<file path="config.mk">
export PLATFORM = asap7
export DESIGN_NAME = logic_unit_arbiter
export DESIGN_NICKNAME = d
export VERILOG_FILES = /design/src/rtl/logic_unit_pkg.sv /design/src/rtl/bitwise_unit.sv /design/src/rtl/logic_unit_arbiter.sv
export SDC_FILE = /design/constraint.sdc
export NUM_CORES = 1
export LEC_CHECK = 0
export ABC_CLOCK_PERIOD_IN_PS = 500
export BUFFER_PORTS_ARGS = -buffer_cell BUFx2_ASAP7_75t_R
export CORE_MARGIN = 2.5
export CORE_UTILIZATION = 40
export CORNER = TC
export DETAILED_ROUTE_END_ITERATION = 7
export RECOVER_POWER = 100
export SYNTH_ARGS = -nofsm -noshare
export SYNTH_HDL_FRONTEND = slang
export SYNTH_SLANG_ARGS = --single-unit
</file>
<file path="constraint.sdc">
# times in ps, capacitances in fF
create_clock -name Clk -period 500 [get_ports Clk]
set_clock_uncertainty 10 [all_clocks]
set_input_delay 75 -clock Clk [delete_from_list [all_inputs] [get_ports Clk]]
set_output_delay 75 -clock Clk [all_outputs]
set_load 2 [all_outputs]
</file>
<file path="src/rtl/logic_unit_pkg.sv">
// rtl/logic_unit_pkg.sv - shared constants for the logic unit arbiter
package logic_unit_pkg;

  localparam int WIDTH = 32;
  localparam int OPW   = 3;

  localparam logic [OPW-1:0] OP_AND   = 3'b000;
  localparam logic [OPW-1:0] OP_OR    = 3'b001;
  localparam logic [OPW-1:0] OP_XOR   = 3'b010;
  localparam logic [OPW-1:0] OP_XNOR  = 3'b011;
  localparam logic [OPW-1:0] OP_NAND  = 3'b100;
  localparam logic [OPW-1:0] OP_NOR   = 3'b101;
  localparam logic [OPW-1:0] OP_NOTA  = 3'b110;
  localparam logic [OPW-1:0] OP_PASSA = 3'b111;

  typedef enum logic {
    ST_EMPTY = 1'b0,
    ST_FULL  = 1'b1
  } state_t;

  localparam logic REQ0 = 1'b0;
  localparam logic REQ1 = 1'b1;

endpackage

</file>
<file path="src/rtl/bitwise_unit.sv">
// rtl/bitwise_unit.sv - combinational bitwise op select for the shared logic unit
module bitwise_unit
  import logic_unit_pkg::*;
#(
  parameter int W = 32
) (
  output logic [W-1:0]   Result,
  input  logic [OPW-1:0] Op,
  input  logic [W-1:0]   A,
  input  logic [W-1:0]   B
);

  logic [W-1:0] and_v;
  logic [W-1:0] or_v;
  logic [W-1:0] xor_v;

  assign and_v = A & B;
  assign or_v  = A | B;
  assign xor_v = A ^ B;

  // Inverting ops reuse the base gate outputs rather than separate gates.
  always_comb begin
    Result = '0;
    case (Op)
      OP_AND:   Result = and_v;
      OP_OR:    Result = or_v;
      OP_XOR:   Result = xor_v;
      OP_XNOR:  Result = ~xor_v;
      OP_NAND:  Result = ~and_v;
      OP_NOR:   Result = ~or_v;
      OP_NOTA:  Result = ~A;
      OP_PASSA: Result = A;
      default:  Result = '0;
    endcase
  end

endmodule

</file>
<file path="src/rtl/logic_unit_arbiter.sv">
// rtl/logic_unit_arbiter.sv - round-robin share of one bitwise logic unit between two requesters
module logic_unit_arbiter
  import logic_unit_pkg::*;
#(
  parameter int WIDTH = 32,
  parameter int OPW   = 3
) (
  input  logic             Clk,
  input  logic             Rst_n,
  input  logic             Req0_Valid,
  output logic             Req0_Ready,
  input  logic [OPW-1:0]   Req0_Op,
  input  logic [WIDTH-1:0] Req0_A,
  input  logic [WIDTH-1:0] Req0_B,
  input  logic             Req1_Valid,
  output logic             Req1_Ready,
  input  logic [OPW-1:0]   Req1_Op,
  input  logic [WIDTH-1:0] Req1_A,
  input  logic [WIDTH-1:0] Req1_B,
  output logic             Rsp_Valid,
  input  logic             Rsp_Ready,
  output logic             Rsp_Id,
  output logic [WIDTH-1:0] Rsp_Result,
  output logic             Rsp_Zero,
  output logic             Busy
);

  state_t           state, state_next;
  logic             ptr;
  logic             grant;
  logic             can_accept;
  logic             hs;
  logic [OPW-1:0]   sel_op;
  logic [WIDTH-1:0] sel_a;
  logic [WIDTH-1:0] sel_b;
  logic [WIDTH-1:0] op_result;

  // A lone requester wins outright; the pointer only breaks ties (and idles).
  always_comb begin
    grant = ptr;
    if (Req0_Valid && !Req1_Valid) grant = REQ0;
    if (Req1_Valid && !Req0_Valid) grant = REQ1;
  end

  assign can_accept = (state == ST_EMPTY) || Rsp_Ready;
  assign Req0_Ready = can_accept && (grant == REQ0);
  assign Req1_Ready = can_accept && (grant == REQ1);
  assign hs         = (Req0_Valid && Req0_Ready) || (Req1_Valid && Req1_Ready);

  assign sel_op = (grant == REQ1) ? Req1_Op : Req0_Op;
  assign sel_a  = (grant == REQ1) ? Req1_A  : Req0_A;
  assign sel_b  = (grant == REQ1) ? Req1_B  : Req0_B;

  bitwise_unit #(.W(WIDTH)) u_bitwise (
    .Result (op_result),
    .Op     (sel_op),
    .A      (sel_a),
    .B      (sel_b)
  );

  always_ff @(posedge Clk or negedge Rst_n) begin
    if (!Rst_n) state <= ST_EMPTY;
    else        state <= state_next;
  end

  always_comb begin
    state_next = state;
    if (hs)                                   state_next = ST_FULL;
    else if (state == ST_FULL && Rsp_Ready)   state_next = ST_EMPTY;
  end

  always_ff @(posedge Clk or negedge Rst_n) begin
    if (!Rst_n) begin
      ptr        <= REQ0;
      Rsp_Id     <= REQ0;
      Rsp_Result <= '0;
      Rsp_Zero   <= 1'b1;
    end else if (hs) begin
      ptr        <= ~grant;
      Rsp_Id     <= grant;
      Rsp_Result <= op_result;
      Rsp_Zero   <= ~|op_result;
    end
  end

  assign Rsp_Valid = (state == ST_FULL);
  assign Busy      = Rsp_Valid;

endmodule

</file>
# == Word-level counts from Yosys, hierarchy flattened ==
# Index checks and enable logic that the tools add are counted.
# word_totals
reg_bits,36
in_bits,139
output_inout_bits,38
wordCells,44
# classes
n_eq_ne,7
n_mux,8
bitwise_logic,9
n_reduce_logical,15
# op_table
op,count
case mux 32 bit (8 select lines),1
inverter 32 bit,4
two-way mux 32 bit,2
bitwise AND 32 bit,1
OR 32 bit,1
OR reduction 32 bit,1
XOR 32 bit,1
"equality test 3 bit, second input constant",4
logical AND 1 bit,7
"equality test 3 x 2 -> 1 bit, second input constant",2
two-way mux 1 bit,4
"equality test 3 x 1 -> 1 bit, second input constant",1
zero test 1 bit,3
zero test 3 bit,1
two-way mux 3 bit,1
logical OR 1 bit,2
inverter 1 bit,2
nonzero test 2 bit,1

# == Depth between registers and ports, before layout ==
# logic_depth
ltp_word,10
ltp_mapped,13
mapped_depth_nobuf,10

# == Hierarchy ==
# A second synthesis with hierarchy kept.
# unflattened
cells_unflattened,781
area_unflattened_um2,84.025
# by_module_without_submodules
mod,instances,cells_per_inst,area_per_inst_um2,seq_area_each_um2
bitwise_unit,1,464,47.195,0.000
logic_unit_arbiter,1,317,36.829,13.647

# == Least setup slack after synthesis ==
# Ideal clock, no wire load.
# synth_timing
path_kind,input to register
start,in Req0_Valid
end,reg Rsp_Zero
setup_time_ps,21.1
arrival_time_ps,399.7
required_time_ps,468.9
slack_ps,69.3
path_stages,11
path_buffers,1
path_cell_list,INVx2 -> AO21x2 -> AOI221x1 -> BUFx3 -> OA21x2 -> AOI211x1 -> OA211x2 -> AND5x1 -> AND5x1 -> AND5x1 -> AO32x2
# synth_between
elab_chain_cells,9
elab_cells_between_ends,32
cone_classes,eq/ne: 7; mux: 6; bitwise: 8; reduce/logical: 11
# synth_lines
element,line_no,text
start: declaration,logic_unit_arbiter.sv:10,"input logic Req0_Valid,"
logical AND 1 bit / zero test 1 bit (equally long branches),"logic_unit_arbiter.sv:41, logic_unit_arbiter.sv:42",
two-way mux 1 bit / logical AND 1 bit (equally long branches),"logic_unit_arbiter.sv:41, logic_unit_arbiter.sv:42",
two-way mux 1 bit,logic_unit_arbiter.sv:42,if (Req1_Valid && !Req0_Valid) grant = REQ1;
"two-way mux 32 bit, on equally long branches","logic_unit_arbiter.sv:51, logic_unit_arbiter.sv:52",
"OR 32 bit, or another cell as far along",bitwise_unit.sv:18,assign or_v = A | B;
"inverter 32 bit, on equally long branches","bitwise_unit.sv:30, bitwise_unit.sv:28, bitwise_unit.sv:29",
case mux 32 bit (8 select lines),bitwise_unit.sv:24,case (Op)
OR reduction 32 bit,logic_unit_arbiter.sv:82,Rsp_Zero <= ~|op_result;
zero test 1 bit,logic_unit_arbiter.sv:82,
end signal: assignment,logic_unit_arbiter.sv:82,
end: declaration,logic_unit_arbiter.sv:24,"output logic Rsp_Zero,"
# Parallel ways exist; a longest one is shown, timed or not.
# A chain may end at the register's enable or synchronous reset.

# == Worst setup path in the final report ==
# layout_timing
start,reg ptr
end,reg Rsp_Zero
# layout_between
elab_chain_cells,8
elab_cells_between_ends,29
cone_classes,eq/ne: 7; mux: 6; bitwise: 8; reduce/logical: 8
# layout_lines
element,line_no,text
start: declaration,logic_unit_arbiter.sv:29,logic ptr;
start signal: assignment,logic_unit_arbiter.sv:79,ptr <= ~grant;
two-way mux 1 bit (*),logic_unit_arbiter.sv:41,if (Req0_Valid && !Req1_Valid) grant = REQ0;
two-way mux 1 bit (*),logic_unit_arbiter.sv:42,
"two-way mux 32 bit, on equally long branches","logic_unit_arbiter.sv:51, logic_unit_arbiter.sv:52",
"OR 32 bit, or another cell as far along",bitwise_unit.sv:18,
"inverter 32 bit, on equally long branches","bitwise_unit.sv:30, bitwise_unit.sv:28, bitwise_unit.sv:29",
case mux 32 bit (8 select lines),bitwise_unit.sv:24,
OR reduction 32 bit,logic_unit_arbiter.sv:82,
zero test 1 bit,logic_unit_arbiter.sv:82,
# Mark *: on every way between the ends. The rest lies on a longest branch, timed or not.

==> impl_summary.log <==
INFO  metric crit_path_max_incr_delay = 73 ps
INFO  metric startpoint = ptr$_DFFE_PN0P_
INFO  metric worst-slew-pin-transition = roughly 180 ps
INFO  metric cts_setup_buffers = 0
INFO  metric routedWlPerCell = 2.41 microns
INFO  metric crit_chain = INVx1 > AO21x2 > AO221x2 > AND2x2 > BUFx2 > AND2x2 > OR5x1 > OA31x2 > AND3x1 > AND5x1 > AO32x2
INFO  metric rrSetupSlack = 31 ps
INFO  metric peak_fanout_along_the_critical_path = 14
INFO  metric final.setup.tns = 0 ps
INFO  metric hold_slack = slightly below 30 ps
INFO  metric post-synth-top-count-cell = AND2x2_ASAP7_75t_R
INFO  metric busiest_layer = M2
INFO  metric max-slew-margin-rel = 0.436
INFO  metric globalRoutem2Util = 0.177
INFO  metric antenna_cells = 0
INFO  metric synth_common_cells = AND2x2_ASAP7_75t_R, NAND2x1_ASAP7_75t_R, AO21x1_ASAP7_75t_R
INFO  metric layout-area-overhead-vs-synth = 20.8%
INFO  metric synth.top_cells.by_area = DFFASRHQNx1_ASAP7_75t_R, AND2x2_ASAP7_75t_R, NAND2x1_ASAP7_75t_R
INFO  metric netlist.top_cell.by_area = DFFASRHQNx1_ASAP7_75t_R
INFO  metric final.setup.worst_slack = 31.1 ps
INFO  metric floorplan.initialDensity = 0.415
INFO  metric dp_slack = around 11 ps
INFO  metric placed_cells_incl_taps = between 1,000 and 1,500
INFO  metric antenna_left = 0
INFO  metric ys_ff_latch = 36
INFO  metric global_route.overflow_total = 0
INFO  metric setup_viol_count_final = 0
INFO  metric route.final.wire_length = around 2600 microns
INFO  metric finalNetCount = between 1,000 and 1,500
INFO  metric worst_setup_path_start_kind = register
INFO  metric hold_viol_final = 0
INFO  metric syn-cell-area = 87.3 sq um
INFO  metric cts_made_buffers = 5
INFO  metric critical_path.most_common_cell = AND2x2_ASAP7_75t_R
INFO  metric setup.worst_path.end_class = register
INFO  metric grt_util_m4 = 0.0292
INFO  metric worst-r2r-cell-count = 11
INFO  metric run_status = complete, no violations
INFO  metric cpMaxStageDelayCell = DFFASRHQNx1_ASAP7_75t_R
INFO  metric drv.max_cap_violation_count = 0
INFO  metric clk_transition_reported_paths = between 20 and 25 ps
INFO  metric placement.io_buffers = between 150 and 200
INFO  metric syn-instance-count = ~770
INFO  metric h-tree-depth = 2
INFO  metric number_of_global_route_vias_before_repair = ~7,200
INFO  metric clock_tree_from_tritoncts = done
INFO  metric fraction_of_layout_instances_using_a_drive_strength_above_1 = 0.456
INFO  metric post_synth_num_cell_types = 42
INFO  metric synth.yosys.seq_area_share = 0.156
INFO  metric globalRoutem3Util = 0.136
INFO  metric crit-reg2reg-launch = ptr$_DFFE_PN0P_
INFO  metric initialDrtViolationCount = 250
INFO  metric die-area = 391 sq um
INFO  metric via_count = 8,074
INFO  metric synth_async_reset_ratio = 1.00
INFO  metric worst_ir_drop_vdd = 2.20 mV
INFO  metric die_h = 19.8 microns
INFO  metric dr.pass1.iters = 4
INFO  metric cts_num_sinks = 36
INFO  metric largest_net_degree_at_the_start_of_global_routing = 55
INFO  metric final.period_utilization = 0.938
INFO  metric finalCriticalPeriod = around 470 ps
INFO  metric ctsRootBufferMaster = BUFx4_ASAP7_75t_R
INFO  metric syn_avg_cell_area = 0.113 sq um
INFO  metric rr_endpoint = Rsp_Zero$_DFFE_PN1P_
INFO  metric placement_rows = 53
INFO  metric route.detailed.drc = 0
INFO  metric clock_path_buffers = 2
INFO  metric fmax = 2.13 GHz
INFO  metric dp_hpwl = between 2000 and 2500 microns
INFO  metric min-delay-path-class = input port to asynchronous set/reset pin
INFO  metric dieWidth = 19.8 microns
INFO  metric gp_routability_congestion = between 0.5 and 0.6
INFO  metric via_per_inst = between 7 and 8
INFO  metric post_cts.resized_instances = 0
INFO  metric num_io_pins = roughly 180
INFO  metric critical_path_data_required_time = 541 ps
INFO  metric unrepaired_setup_endpoints_after_global_routing = no
INFO  metric cp_data_arrival_time = just over 500 ps
INFO  metric cts_hold_buffers = 0
INFO  metric design.core.area = ~210 sq um
INFO  metric timing.setup.critical_path_class = register to register
INFO  metric power_density = around 7000 nW/um^2
INFO  metric ys.warnings.count = 1
INFO  metric grt_pass1_wl = approximately 4000 microns
INFO  metric postSynth.topFlopCell = DFFASRHQNx1_ASAP7_75t_R
INFO  metric drv_slew = 0
INFO  metric worstSkewPairLatency = about 56 ps
INFO  metric globalRouteTotalUtil = 0.0764
INFO  metric finish.cell_count_without_fillers = ~1,100
INFO  metric post-synth-top-area-fraction = 0.156
INFO  metric leakagePower = just under 80 nW
==> cell type report <==
class	instances	area, sq um
clock buffer	7	0.919
multi-input combinational	636	66.5
tap	106	3.09
timing repair buffer	223	17.8
inverter	39	1.74
tie	36	1.57
clock inverter	1	0.102
fill	1252	105
sequential	36	13.6
==> cell families after synthesis <==
group,share of synthesized area
adders and majority gates,0.00301
DFF,0.156
buffers and inverters,0.0814
other,0.000501
and+or+nand+nor,0.407
AOI/OAI and AO/OA,0.335
xor gates and xnor gates,0.0165
==> cell usage in the layout, fill, tap and decap left out, drive strengths merged, types with 12 or more instances in the layout <==
cell type and n:
OA211 18, AND4 15, AO21 50, OR4 17, AO22 14, OAI21 20, AO32 25, DFFASRHQN 36
AOI21 34, AOI22 12, AND2 117, NAND3 12, INV 40, BUF 230, NAND2 63, NOR2 39
TIEHI 36, OR2 15, OR3 38, OA21 37, AND3 46
==> critical path: cells and delay by family, from the launching register on <==
kind,cells,cell delay (ps)
AO/OA/AOI/OAI,4,158
flip-flops,1,73
AND/OR/NAND/NOR,5,156
buffers and inverters,2,62
==> routing by layer <==
layer  routed length (microns)  vias up
M6                           0        0
M4                         309      102
M7                           0        -
M2                        1000     4275
M1                           -     3186
M5                         193        0
M3                        1100      511
==> state kept, by name (all words and copies together) (netlist names) <==
register / count
Busy: 1
Rsp_Id: 1
Rsp_Result: 32
Rsp_Zero: 1
ptr: 1
==> stage by stage <==
stage,instance area (sq um),utilization,power [mW]
final,105,0.501,0.724
after CTS,106,0.502,0.729
after global routing,105,0.501,0.756
after floorplan,88.8,-,0.548
after detailed placement,105,0.497,0.662
after global placement,105,0.497,0.661
==> report_power, final <==
part / internal (mW) / switching [mW] / leakage, nW
sequential: 0.119 / 0.0173 / 6.69
clock: 0.0360 / 0.0319 / 1.34
combinational: 0.254 / 0.267 / 70.5
total: 0.408 / 0.316 / 78.5
==> worst max path at each step <==
stage	endpoint	slack, ps	cells after the start
3_3_place_gp	Rsp_Zero$_DFFE_PN1P_	12	12
2_1_floorplan	Rsp_Zero$_DFFE_PN1P_	69	11
4_1_cts	Rsp_Zero$_DFFE_PN1P_	37	11
3_5_place_dp	Rsp_Zero$_DFFE_PN1P_	11	12
5_1_grt	Rsp_Zero$_DFFE_PN1P_	18	12
6_report	Rsp_Zero$_DFFE_PN1P_	31	11
Power figures use the tool's default switching activity.
